--- src/rtl/sb_rx_deframer_if.sv ---
// Sideband receive bus: serial line in, de-framed payload bytes and frame strobes out.
// Latency: n/a (signal bundle only).
// Backpressure: none; the consumer must accept every strobe in the cycle it is asserted.
interface sb_rx_deframer_if #(
    parameter int MAX_PAYLOAD = 32
);
    localparam int CW = $clog2(MAX_PAYLOAD + 1);

    logic          sbrx;
    logic [7:0]    rx_byte;
    logic          rx_byte_valid;
    logic          frame_start;
    logic          frame_is_cmd;
    logic          frame_end;
    logic          frame_err;
    logic [CW-1:0] byte_count;

    modport master (
        input  sbrx,
        output rx_byte, rx_byte_valid, frame_start, frame_is_cmd,
               frame_end, frame_err, byte_count
    );

    modport slave (
        output sbrx,
        input  rx_byte, rx_byte_valid, frame_start, frame_is_cmd,
               frame_end, frame_err, byte_count
    );
endinterface

--- src/rtl/sb_rx_deframer.sv ---
// Sideband RX deframer: 10-bit UART symbols -> DLE/STX/ETX de-framed, de-stuffed payload bytes.
// Latency: strobes 1 cycle after the stop bit (10 cycles after the start bit).
// Backpressure: none; strobes are one cycle wide and must be consumed when asserted.
module sb_rx_deframer #(
    parameter int         MAX_PAYLOAD = 32,
    parameter logic [7:0] DLE         = 8'hFE,
    parameter logic [7:0] STX_CMD     = 8'h05,
    parameter logic [7:0] STX_RSP     = 8'h04,
    parameter logic [7:0] ETX         = 8'h40
) (
    input  logic               sb_clk,
    input  logic               rst,
    sb_rx_deframer_if.master   bus
);
    localparam int CW = $clog2(MAX_PAYLOAD + 1);

    typedef enum logic [1:0] {S_IDLE, S_DATA, S_STOP, S_WAIT} sym_state_t;
    typedef enum logic [1:0] {F_IDLE, F_DLE1, F_PAY, F_PAY_DLE} frm_state_t;

    sym_state_t    sym_state;
    logic [2:0]    bit_cnt;
    logic [7:0]    shreg;
    logic [7:0]    sym_byte;
    logic          sym_done;
    logic          sym_bad;

    frm_state_t    frm_state;
    logic [7:0]    rx_byte;
    logic          rx_byte_valid;
    logic          frame_start;
    logic          frame_is_cmd;
    logic          frame_end;
    logic          frame_err;
    logic [CW-1:0] byte_count;

    logic          emit_req;
    logic          at_max;

    // Symbol recovery: one sample per sb_clk, LSB first, stop must be high.
    always_ff @(posedge sb_clk or negedge rst) begin
        if (!rst) begin
            sym_state <= S_IDLE;
            bit_cnt   <= '0;
            shreg     <= '0;
            sym_byte  <= '0;
            sym_done  <= 1'b0;
            sym_bad   <= 1'b0;
        end else begin
            sym_done <= 1'b0;
            sym_bad  <= 1'b0;
            case (sym_state)
                S_IDLE: begin
                    if (!bus.sbrx) begin
                        sym_state <= S_DATA;
                        bit_cnt   <= '0;
                    end
                end
                S_DATA: begin
                    shreg <= {bus.sbrx, shreg[7:1]};
                    if (bit_cnt == 3'd7) begin
                        sym_state <= S_STOP;
                    end else begin
                        bit_cnt <= bit_cnt + 3'd1;
                    end
                end
                S_STOP: begin
                    sym_byte <= shreg;
                    if (bus.sbrx) begin
                        sym_done  <= 1'b1;
                        sym_state <= S_IDLE;
                    end else begin
                        sym_bad   <= 1'b1;
                        sym_state <= S_WAIT;
                    end
                end
                S_WAIT: begin
                    if (bus.sbrx) begin
                        sym_state <= S_IDLE;
                    end
                end
                default: sym_state <= S_IDLE;
            endcase
        end
    end

    // A stuffed DLE pair emits the DLE value itself, so the emitted byte is always sym_byte.
    always_comb begin
        emit_req = 1'b0;
        if (sym_done) begin
            emit_req = ((frm_state == F_PAY) && (sym_byte != DLE)) ||
                       ((frm_state == F_PAY_DLE) && (sym_byte == DLE));
        end
        at_max = (byte_count == CW'(MAX_PAYLOAD));
    end

    always_ff @(posedge sb_clk or negedge rst) begin
        if (!rst) begin
            frm_state     <= F_IDLE;
            rx_byte       <= '0;
            rx_byte_valid <= 1'b0;
            frame_start   <= 1'b0;
            frame_is_cmd  <= 1'b0;
            frame_end     <= 1'b0;
            frame_err     <= 1'b0;
            byte_count    <= '0;
        end else begin
            rx_byte_valid <= 1'b0;
            frame_start   <= 1'b0;
            frame_end     <= 1'b0;
            frame_err     <= 1'b0;
            if (sym_bad) begin
                if ((frm_state == F_PAY) || (frm_state == F_PAY_DLE)) begin
                    frame_err <= 1'b1;
                end
                frm_state <= F_IDLE;
            end else if (emit_req) begin
                if (at_max) begin
                    frame_err <= 1'b1;
                    frm_state <= F_IDLE;
                end else begin
                    rx_byte       <= sym_byte;
                    rx_byte_valid <= 1'b1;
                    byte_count    <= byte_count + CW'(1);
                    frm_state     <= F_PAY;
                end
            end else if (sym_done) begin
                case (frm_state)
                    F_IDLE: begin
                        if (sym_byte == DLE) frm_state <= F_DLE1;
                    end
                    F_DLE1: begin
                        if ((sym_byte == STX_CMD) || (sym_byte == STX_RSP)) begin
                            frm_state    <= F_PAY;
                            frame_start  <= 1'b1;
                            frame_is_cmd <= (sym_byte == STX_CMD);
                            byte_count   <= '0;
                        end else if (sym_byte != DLE) begin
                            frm_state <= F_IDLE;
                        end
                    end
                    F_PAY: begin
                        frm_state <= F_PAY_DLE;
                    end
                    F_PAY_DLE: begin
                        if (sym_byte == ETX) begin
                            frame_end <= 1'b1;
                        end else begin
                            frame_err <= 1'b1;
                        end
                        frm_state <= F_IDLE;
                    end
                    default: frm_state <= F_IDLE;
                endcase
            end
        end
    end

    assign bus.rx_byte       = rx_byte;
    assign bus.rx_byte_valid = rx_byte_valid;
    assign bus.frame_start   = frame_start;
    assign bus.frame_is_cmd  = frame_is_cmd;
    assign bus.frame_end     = frame_end;
    assign bus.frame_err     = frame_err;
    assign bus.byte_count    = byte_count;
endmodule

--- src/flat_wrapper.sv ---
// flat-port wrapper written by rule: the top's interface ports become plain ports
module sb_rx_deframer_flat 
#(
    parameter int         MAX_PAYLOAD = 32,
    parameter logic [7:0] DLE         = 8'hFE,
    parameter logic [7:0] STX_CMD     = 8'h05,
    parameter logic [7:0] STX_RSP     = 8'h04,
    parameter logic [7:0] ETX         = 8'h40
)
  (sb_clk, rst, bus_sbrx, bus_rx_byte, bus_rx_byte_valid, bus_frame_start, bus_frame_is_cmd, bus_frame_end, bus_frame_err, bus_byte_count);
  sb_rx_deframer_if #(.MAX_PAYLOAD(MAX_PAYLOAD)) bus_i ();
  input  logic sb_clk;
  input  logic rst;
  input wire logic [$bits(bus_i.sbrx)-1:0] bus_sbrx;
  output wire logic [$bits(bus_i.rx_byte)-1:0] bus_rx_byte;
  output wire logic [$bits(bus_i.rx_byte_valid)-1:0] bus_rx_byte_valid;
  output wire logic [$bits(bus_i.frame_start)-1:0] bus_frame_start;
  output wire logic [$bits(bus_i.frame_is_cmd)-1:0] bus_frame_is_cmd;
  output wire logic [$bits(bus_i.frame_end)-1:0] bus_frame_end;
  output wire logic [$bits(bus_i.frame_err)-1:0] bus_frame_err;
  output wire logic [$bits(bus_i.byte_count)-1:0] bus_byte_count;
  assign bus_i.sbrx = bus_sbrx;
  assign bus_rx_byte = bus_i.rx_byte;
  assign bus_rx_byte_valid = bus_i.rx_byte_valid;
  assign bus_frame_start = bus_i.frame_start;
  assign bus_frame_is_cmd = bus_i.frame_is_cmd;
  assign bus_frame_end = bus_i.frame_end;
  assign bus_frame_err = bus_i.frame_err;
  assign bus_byte_count = bus_i.byte_count;
  sb_rx_deframer #(.MAX_PAYLOAD(MAX_PAYLOAD), .DLE(DLE), .STX_CMD(STX_CMD), .STX_RSP(STX_RSP), .ETX(ETX)) u_core (.sb_clk(sb_clk), .rst(rst), .bus(bus_i));
endmodule
--- config.mk ---
export PLATFORM = ihp-sg13g2
export DESIGN_NAME = sb_rx_deframer_flat
export DESIGN_NICKNAME = d
export VERILOG_FILES = /design/src/rtl/sb_rx_deframer_if.sv /design/src/rtl/sb_rx_deframer.sv /design/src/flat_wrapper.sv
export SDC_FILE = /design/constraint.sdc
export NUM_CORES = 1
export LEC_CHECK = 0
export BUFFER_PORTS_ARGS = -buffer_cell sg13g2_buf_2
export CAP_MARGIN = 15
export CORE_MARGIN = 20
export CORE_UTILIZATION = 40
export DETAILED_ROUTE_END_ITERATION = 8
export SLEW_MARGIN = 20
export SYNTH_ARGS = -nofsm -noshare
export SYNTH_HDL_FRONTEND = slang
export SYNTH_SLANG_ARGS = --single-unit
--- constraint.sdc ---
create_clock -name sb_clk -period 3.47 [get_ports sb_clk]
set_input_delay 0.5205 -clock sb_clk [delete_from_list [all_inputs] [get_ports sb_clk]]
set_output_delay 0.5205 -clock sb_clk [all_outputs]
set_load 0.005 [all_outputs]
==> results of run 1 <==
==> cells by family after synthesis <==
kind of cell           Yosys count
AO/OA/AOI/OAI                   15
XOR/XNOR                         1
buffers and inverters           17
flip-flops                      44
multiplexers                    31
AND/OR/NAND/NOR                 56
==> worst max-delay path: stages, from the launching register on <==
cell      delay, ns
dfrbpq_1       0.22
nand4_1        0.15
nor3_2         0.22
xnor2_1        0.19
nand3b_1       0.21
buf_1          0.22
mux2_1         0.17
==> worst paths after layout <==
kind                                                          start                                  end
worst min-delay path            u_core.bus.frame_is_cmd$_DFFE_PN0P_  u_core.bus.frame_is_cmd$_DFFE_PN0P_
worst max-delay path                 u_core.sym_byte[3]$_DFFE_PN0P_    u_core.bus.rx_byte[0]$_DFFE_PN0P_
max in group asynchronous                                       rst             u_core.sym_bad$_DFF_PN0_
worst max register to register       u_core.sym_byte[3]$_DFFE_PN0P_    u_core.bus.rx_byte[0]$_DFFE_PN0P_
min in group asynchronous                                       rst          u_core.shreg[4]$_DFFE_PN0P_
worst min register to register  u_core.bus.frame_is_cmd$_DFFE_PN0P_  u_core.bus.frame_is_cmd$_DFFE_PN0P_
==> registers in the layout, indices dropped and copies added, names as in the netlist, 2 cells and up <==
signal	count
u_core.bus.rx_byte	8
u_core.shreg	8
u_core.sym_byte	8
u_core.bus.byte_count	6
u_core.bit_cnt	3
u_core.frm_state	2
u_core.sym_state	2
==> area by class of cell <==
cell class	count	area, um^2	share of cell area [%]
flip-flops and latches	44	2156	55.44
multi-input cells	103	1245	32.01
repair buffers	32	270.3	6.953
clock inverters	4	21.77	0.5600
inverters	12	65.32	1.680
clock buffers	9	130.6	3.360
==> through the flow <==
| step | instances | cell area (um^2) |
|---|---|---|
| after floorplan | 164 | 3511 |
| after global placement | 191 | 3736 |
| after detailed placement | 191 | 3736 |
| after CTS | 204 | 3888 |
| after global routing | 204 | 3888 |
| final | 204 | 3888 |
==> placed cells by master, fill, tap and decap left out, drive strengths merged, types with 3 or more instances in the layout <==
master	instances
and3	3
nand4	5
buf	41
and2	3
nand2b	5
nor3	5
nand2	9
a21oi	5
nor2	11
dfrbpq	44
inv	16
mux2	31
o21ai	7
nor2b	3
nand3	5
nor4	3
==> routing by layer <==
metal / GRT usage (%) / up-vias / routed length (um)
Metal5: 0 / - / 1
Metal4: 0 / 2 / 95
Metal3: 6.651 / 19 / 2349
Metal2: 10.82 / 584 / 2748
Metal1: - / 685 / -
==> where the power goes <==
part           internal (mW)  total, mW  switching (mW)
Clock                 0.0986      0.207           0.108
Sequential             0.855      0.927          0.0724
Combinational          0.113      0.189          0.0757
Total                   1.07       1.32           0.256
==> impl_metrics.json, run 1 <==
{
  "outcome": "completed",
  "synthCells": 164,
  "reg2reg_slack_ns": 1.98,
  "clkTransAtPathRegs_ns": 0.04,
  "cts_max_level": 3,
  "grt_pass1_vias": 1291,
  "grt_max_degree": 9,
  "utilization_pct": 46.03,
  "start_kind": "register",
  "leakage_nw": 301.7,
  "syn-num-nets": 167,
  "ir_drop_v": 0.001735,
  "cts_tree": "built",
  "globalplace.congestion": 0.4833,
  "coreArea_um2": 8448,
  "cts_buffer_depth": 2,
  "final_hold_viol_count": 0,
  "drive_gt1_share_pct": 15.20,
  "yosysTopAreaCell": "dfrbpq_1",
  "grt_usage_pct": 4.233,
  "synth_mux_area_share_pct": 16.02,
  "synth_most_common_cell": "dfrbpq_1",
  "die_h_um": 133.7,
  "crit_path_max_fanout": 8,
  "ant_nets": 0,
  "taps": 0,
  "drc": 0,
  "synth_area_um2": 3511,
  "tightest_slew_ns": 0.3045,
  "synth_seq_cells": 44,
  "clk_latency_ns": 0.23,
  "power_mw": 1.322,
  "synth_top_cell_area_share_pct": 61.40,
  "n_fill_cell": 501,
  "synth_xor_area_share_pct": 0.4134,
  "dp_hpwl_um": 3845,
  "wl_per_cell_um": 25.47,
  "die_w_um": 133.7,
  "grt_pass1_wl_um": 8150,
  "dr.pass1.iters": 4,
  "setup_viol_count_final": 0,
  "arrival_ns": 1.59,
  "max_freq_mhz": 673.0,
  "synth_compound_area_share_pct": 4.237,
  "cts_hold_buf": 0,
  "synth_cell_types": 25,
  "slew_headroom_pct": 87.85,
  "min_period_ns": 1.486,
  "overflow": 0,
  "start_util_pct": 41.56,
  "cts_setup_buffers": 0,
  "grt_setup_unrepaired": "no",
  "synthFlopType": "dfrbpq_1",
  "drt_iter0_markers": 74,
  "pre_cts_slack_ns": 2.005,
  "cap_violations": 0,
  "die_area_um2": 17870,
  "cp_data_required_time_ns": 3.58,
  "cts_resized": 0,
  "setup_tns_ns": 0,
  "p_per_area_nw_per_um2": 340.1,
  "port_buffers": 21,
  "vias": 1290,
  "ys_warn_count": 1,
  "fin_hold_ws_ns": 0.3179,
  "totalWireLength_um": 5195,
  "synth_seq_area_share_pct": 61.40,
  "critPathCaptureType": "register",
  "antenna_cells": 0,
  "grt_antenna_before_repair": 0,
  "rows": 24,
  "ys_top_cells_by_area": "dfrbpq_1 61%, mux2_1 16%, nor2_1 2.3%",
  "cts_root_buf": "buf_4",
  "viasPerCell": 6.324,
  "hold_path_class": "reg -> reg",
  "synthTopCellsByCount": "44 x dfrbpq_1, 31 x mux2_1, 12 x inv_1, 11 x nor2_1, 9 x nand2_1",
  "finalNetCount": 205,
  "worst_hold_path.num_cells": 1,
  "synth-simple-area-share_pct": 14.78,
  "slew_violations": 0,
  "pin_count": 22,
  "synth_comb_area_leader": "multiplexers",
  "period_share_pct": 42.82,
  "clkSinkCount": 44,
  "numCtsBuffers": 9,
  "reg2regPathDepth": 6,
  "path_class": "reg -> reg",
  "syn_to_final_growth_pct": 10.75,
  "drv_fanout": 0,
  "finClkSkew_ns": 0.008781,
  "synth.avg_cell_area_um2": 21.41,
  "layout_setup_ws_ns": 1.984
}
No activity file was read; power rests on OpenSTA's default activity.
==> run 2: changes to the inputs <==
clock period = 1.25 ns   (was 3.47 ns; I/O delays follow)
==> impl_metrics.json, run 2 (synthesis gave the netlist of run 1 again) <==
{
  "routed.top_layer": "Metal4",
  "r2r-start": "u_core.sym_byte[4]$_DFFE_PN0P_",
  "antenna_cells": 0,
  "cap_violations": 0,
  "die_area_um2": 17870,
  "fin_hold_ws_ns": 0.1421,
  "port_buffers": 21,
  "swShare_pct": 20.12,
  "die_h_um": 133.7,
  "min_period_ns": 1.172,
  "taps": 0,
  "crit_path_cell_trace": "nand4_1 > nor3_2 > buf_1 > mux2_2 > mux2_1 > o21ai_1",
  "finClkSkew_ns": 0.008231,
  "clkTransAtPathRegs_ns": 0.04,
  "switchingPower_mw": 0.7489,
  "layout_common_cells": "44 x dfrbpq_1, 30 x mux2_1, 23 x buf_2, 23 x buf_1, 16 x inv_1",
  "postLayoutCellArea_um2": 4032,
  "viasPerCell": 6.219,
  "path_class": "reg -> reg",
  "cts_max_level": 3,
  "cp_slowest_stage_delay_ns": 0.22,
  "tightest_slew_ns": 0.2255,
  "r2r-end": "u_core.bus.byte_count[4]$_DFFE_PN0P_",
  "leakage_nw": 295.1,
  "setup_tns_ns": 0,
  "metal4_wirelength_um": 96,
  "p_int_mw": 2.973,
  "utilization_pct": 47.72,
  "grt_setup_unrepaired": "no",
  "max_freq_mhz": 853.1,
  "period_share_pct": 93.78,
  "grt_max_degree": 9,
  "drc": 0,
  "clkSinkCount": 44,
  "cts_buffer_depth": 2,
  "clkPwrFrac_pct": 15.7,
  "ir_drop_v": 0.006705,
  "p_comb_share_pct": 15.2,
  "slew_headroom_pct": 91.01,
  "wl_metal2_um": 3011,
  "n_fill_cell": 498,
  "start_kind": "register",
  "power_mw": 3.722,
  "slew_violations": 0,
  "final_common_cell": "dfrbpq_1",
  "outcome": "completed",
  "arrival_ns": 1.27,
  "setup.worst_path.start": "u_core.sym_byte[4]$_DFFE_PN0P_",
  "reg2reg_slack_ns": 0.08,
  "syn_to_final_growth_pct": 14.83,
  "largestRegisters": "u_core.bus.rx_byte x8, u_core.shreg x8, u_core.sym_byte x8",
  "globalplace.congestion": 0.4915,
  "crit_path_max_fanout": 6,
  "cts_tree": "built",
  "wl_per_cell_um": 25.26,
  "wl_metal3_um": 2425,
  "grt_usage_pct": 4.475,
  "cts_hold_buf": 0,
  "dp_hpwl_um": 4211,
  "dpl_cell_area_um2": 3848,
  "drv_fanout": 0,
  "setup_viol_count_final": 0,
  "clk_latency_ns": 0.23,
  "hold_path_class": "in -> reg",
  "die_w_um": 133.7,
  "p_seq_share_pct": 69.1,
  "totalWireLength_um": 5533,
  "start_util_pct": 41.56,
  "dr.pass1.iters": 4,
  "slowest_stage": "dfrbpq_1",
  "grt_pass1_wl_um": 8553,
  "overflow": 0,
  "final_hold_viol_count": 0,
  "grt_pass1_vias": 1341,
  "ant_nets": 0,
  "drt_iter0_markers": 74,
  "grt_antenna_before_repair": 0,
  "reg2regPathDepth": 6,
  "critPathCaptureType": "register",
  "cts_root_buf": "buf_4",
  "pin_count": 22,
  "coreArea_um2": 8448,
  "drive_gt1_share_pct": 16.89,
  "rows": 24,
  "numCtsBuffers": 9,
  "critPathCapture": "u_core.bus.byte_count[4]$_DFFE_PN0P_",
  "cp_data_required_time_ns": 1.35,
  "finalNetCount": 220,
  "vias": 1362,
  "p_per_area_nw_per_um2": 923.2
}
-- run 2: how the worst min path moves through the flow --
stage                                    startpoint                       end  depth (start not counted)
floorplan                                  bus_sbrx  u_core.sym_bad$_DFF_PN0_                          1
global placement    u_core.sym_state[0]$_DFFE_PN0P_  u_core.sym_bad$_DFF_PN0_                          1
detailed placement  u_core.sym_state[0]$_DFFE_PN0P_  u_core.sym_bad$_DFF_PN0_                          1
CTS                                        bus_sbrx  u_core.sym_bad$_DFF_PN0_                          2
global route                               bus_sbrx  u_core.sym_bad$_DFF_PN0_                          2
finish                                     bus_sbrx  u_core.sym_bad$_DFF_PN0_                          2
-- run 2: final cells by class --
class                   instances  area, um^2  share of cell area [%]
multi-input cells             103        1259                   31.23
inverters                      12       65.32                   1.620
clock buffers                   9       130.6                   3.240
clock inverters                 4       21.77                  0.5401
flip-flops and latches         44        2156                   53.47
repair buffers                 47       399.2                   9.901
-- run 2: worst max-delay path, delay by kind of cell (launching register included) --
family                 cells  cell delay (ns)
and+or+nand+nor            2             0.26
AOI/OAI and AO/OA          1             0.08
buffers and inverters      1             0.11
muxes                      2             0.36
DFF                        1             0.22
-- run 2: per-stage QoR --
step	setup slack, ns	instances
after global placement	0.06473	205
after detailed placement	-0.03449	205
final	0.07774	219
after CTS	0.03807	218
after floorplan	0.1384	164
after global routing	0.004073	219
-- run 2: per-layer routing --
metal	GRT usage [%]	vias to the layer above
Metal1	-	718
Metal5	0	-
Metal3	6.870	24
Metal4	0	0
Metal2	11.65	620
-- run 2: power by group through the flow --
stage                     Clock (mW)  Combinational (mW)  Sequential [mW]
after floorplan                    0               0.444             2.53
after global placement             0               0.542             2.58
after detailed placement           0               0.558             2.60
after CTS                      0.604               0.567             2.57
after global routing           0.645               0.616             2.61
final                          0.585               0.565             2.57
-- run 2: timing repair --
| action | in CTS | in global routing |
|---|---|---|
| setup endpoints to repair | 6 | 8 |
| setup buffers | 0 | 1 |
| pin swaps | 0 | 3 |
| resized for setup | 2 | 2 |
==> run 3: changes to the inputs <==
--- a/config.mk
+++ b/config.mk
@@ -9,5 +9,8 @@
 export CAP_MARGIN = 15
+export CELL_PAD_IN_SITES_DETAIL_PLACEMENT = 1
+export CELL_PAD_IN_SITES_GLOBAL_PLACEMENT = 2
 export CORE_MARGIN = 20
-export CORE_UTILIZATION = 40
+export CORE_UTILIZATION = 37
 export DETAILED_ROUTE_END_ITERATION = 8
+export PLACE_DENSITY_LB_ADDON = 0.1
 export SLEW_MARGIN = 20
==> constraint.sdc (replaced) <==
create_clock -name sb_clk -period 1.25 [get_ports sb_clk]
set_input_delay 0.25 -clock sb_clk [delete_from_list [all_inputs] [get_ports sb_clk]]
set_output_delay 0.25 -clock sb_clk [all_outputs]
set_load 0.005 [all_outputs]
==> impl_metrics.json, run 3 (synthesis gave the netlist of run 1 again) <==
{
  "cts_buffer_depth": 2,
  "path_class": "reg -> reg",
  "ir_drop_v": 0.004111,
  "cp_slowest_stage_delay_ns": 0.20,
  "crit_buf_inv": 1,
  "p_seq_share_pct": 68.0,
  "totalWireLength_um": 5926,
  "cts_hold_buf": 0,
  "outcome": "completed",
  "clkPwrFrac_pct": 15.3,
  "r2r-end": "u_core.bus.rx_byte[5]$_DFFE_PN0P_",
  "viasPerCell": 5.889,
  "globalplace.congestion": 0.4866,
  "crit_path_cell_trace": "nand4_1 > nor3_2 > xnor2_1 > nand3b_1 > buf_8 > mux2_1",
  "cts_tree": "built",
  "start_util_pct": 38.32,
  "cap_violations": 0,
  "tightest_slew_ns": 0.2223,
  "final_common_cell": "dfrbpq_1",
  "metal4_wirelength_um": 13,
  "clk_latency_ns": 0.23,
  "holdPathEnd": "u_core.sym_bad$_DFF_PN0_",
  "dp_hpwl_um": 4514,
  "hold_path.startpoint": "bus_sbrx",
  "final_cells": 225,
  "p_comb_share_pct": 16.7,
  "critPathCaptureType": "register",
  "hold_path_class": "in -> reg",
  "syn_to_final_growth_pct": 16.80,
  "grt_pass1_vias": 1494,
  "drt_iter0_markers": 61,
  "ant_nets": 0,
  "die_h_um": 137.4,
  "worst_hold_path.num_cells": 2,
  "numCtsBuffers": 9,
  "wl_per_cell_um": 26.34,
  "leakage_nw": 316.8,
  "p_per_area_nw_per_um2": 922.6,
  "drive_gt1_share_pct": 19.11,
  "clkSinkCount": 44,
  "grt_max_degree": 9,
  "cp_top_family": "simple AND/OR/NAND/NOR gates",
  "slew_headroom_pct": 91.14,
  "cp_data_required_time_ns": 1.36,
  "die_area_um2": 18880,
  "final_hold_viol_count": 0,
  "rows": 25,
  "placed_cells": 205,
  "r2r-start": "u_core.sym_byte[1]$_DFFE_PN0P_",
  "finalNetCount": 226,
  "coreArea_um2": 9163,
  "period_share_pct": 96.76,
  "cts_root_buf": "buf_4",
  "clkTransAtPathRegs_ns": 0.04,
  "dpl_cell_area_um2": 3861,
  "wl_metal3_um": 2434,
  "dr.pass1.iters": 4,
  "pin_count": 22,
  "vias": 1325,
  "reg2regPathDepth": 6,
  "die_w_um": 137.4,
  "grt_usage_pct": 4.558,
  "largestRegisters": "u_core.bus.rx_byte x8, u_core.shreg x8, u_core.sym_byte x8",
  "setup_viol_count_final": 0,
  "start_kind": "register",
  "slew_violations": 0,
  "slowest_stage": "dfrbpq_2",
  "postLayoutCellArea_um2": 4101,
  "reg2reg_slack_ns": 0.04,
  "cts_max_level": 3,
  "antenna_cells": 0,
  "wl_metal2_um": 3478,
  "grt_antenna_before_repair": 0,
  "layout_common_cells": "37 x dfrbpq_1, 31 x mux2_1, 29 x buf_1, 22 x buf_2, 16 x inv_1",
  "grt_setup_unrepaired": "yes",
  "overflow": 0,
  "p_int_mw": 3.027,
  "drv_fanout": 0,
  "finClkSkew_ns": 0.003588,
  "min_period_ns": 1.210,
  "max_freq_mhz": 826.8,
  "crit_path_max_fanout": 8,
  "drc": 0,
  "taps": 0,
  "switchingPower_mw": 0.7560,
  "swShare_pct": 19.98,
  "port_buffers": 21,
  "grt_pass1_wl_um": 9590,
  "arrival_ns": 1.32,
  "fin_hold_ws_ns": 0.2174
}
==> run 3: power groups by stage <==
stage,clock network [mW],registers (mW),logic [mW]
5_1_grt,0.660,2.61,0.712
3_5_place_dp,0,2.59,0.580
2_1_floorplan,0,2.53,0.444
4_1_cts,0.604,2.57,0.588
3_3_place_gp,0,2.58,0.566
6_report,0.581,2.57,0.631
==> run 3: final cells by class <==
| type | count | area (um^2) |
|---|---|---|
| Fill cell | 613 | 5062 |
| Timing Repair Buffer | 53 | 457.2 |
| Multi-Input combinational cell | 103 | 1257 |
| Clock buffer | 9 | 130.6 |
| Clock inverter | 4 | 21.77 |
| Sequential cell | 44 | 2168 |
| Inverter | 12 | 65.32 |
==> run 3: worst max path at each step <==
| stage | startpoint | endpoint | cells after the start |
|---|---|---|---|
| after floorplan | u_core.sym_byte[3]$_DFFE_PN0P_ | u_core.bus.byte_count[0]$_DFFE_PN0P_ | 6 |
| after CTS | u_core.sym_byte[3]$_DFFE_PN0P_ | u_core.bus.rx_byte[5]$_DFFE_PN0P_ | 6 |
| after global routing | u_core.sym_byte[1]$_DFFE_PN0P_ | u_core.bus.rx_byte[5]$_DFFE_PN0P_ | 6 |
| final | u_core.sym_byte[1]$_DFFE_PN0P_ | u_core.bus.rx_byte[5]$_DFFE_PN0P_ | 6 |
| after detailed placement | u_core.sym_byte[7]$_DFFE_PN0P_ | u_core.bus.rx_byte[6]$_DFFE_PN0P_ | 6 |
| after global placement | u_core.sym_byte[1]$_DFFE_PN0P_ | u_core.bus.frame_is_cmd$_DFFE_PN0P_ | 4 |
==> run 3: through the flow <==
stage / setup TNS (ns) / util [%] / worst slack (ns) / power, mW
2_1_floorplan: 0 / - / 0.1384 / 2.969
3_3_place_gp: -0.004745 / 42.14 / -0.004745 / 3.147
3_5_place_dp: -0.08474 / 42.14 / -0.01934 / 3.173
4_1_cts: 0 / 43.92 / 0.01719 / 3.760
5_1_grt: -0.07889 / 44.75 / -0.01889 / 3.982
6_report: 0 / 44.75 / 0.04046 / 3.783
==> run 3: repair_timing <==
action | 4_1_cts | 5_1_grt
pin swaps | 1 | 4
cloned | 0 | 0
gates resized for setup | 1 | 9
setup buffers | 1 | 6
setup endpoints to repair | 12 | 16
==> run 3: routing by layer <==
layer | GRT usage, % | share of wire, %
Metal5 | 0 | 0
Metal4 | 0 | 0.22
Metal2 | 12.06 | 59
Metal3 | 6.826 | 41
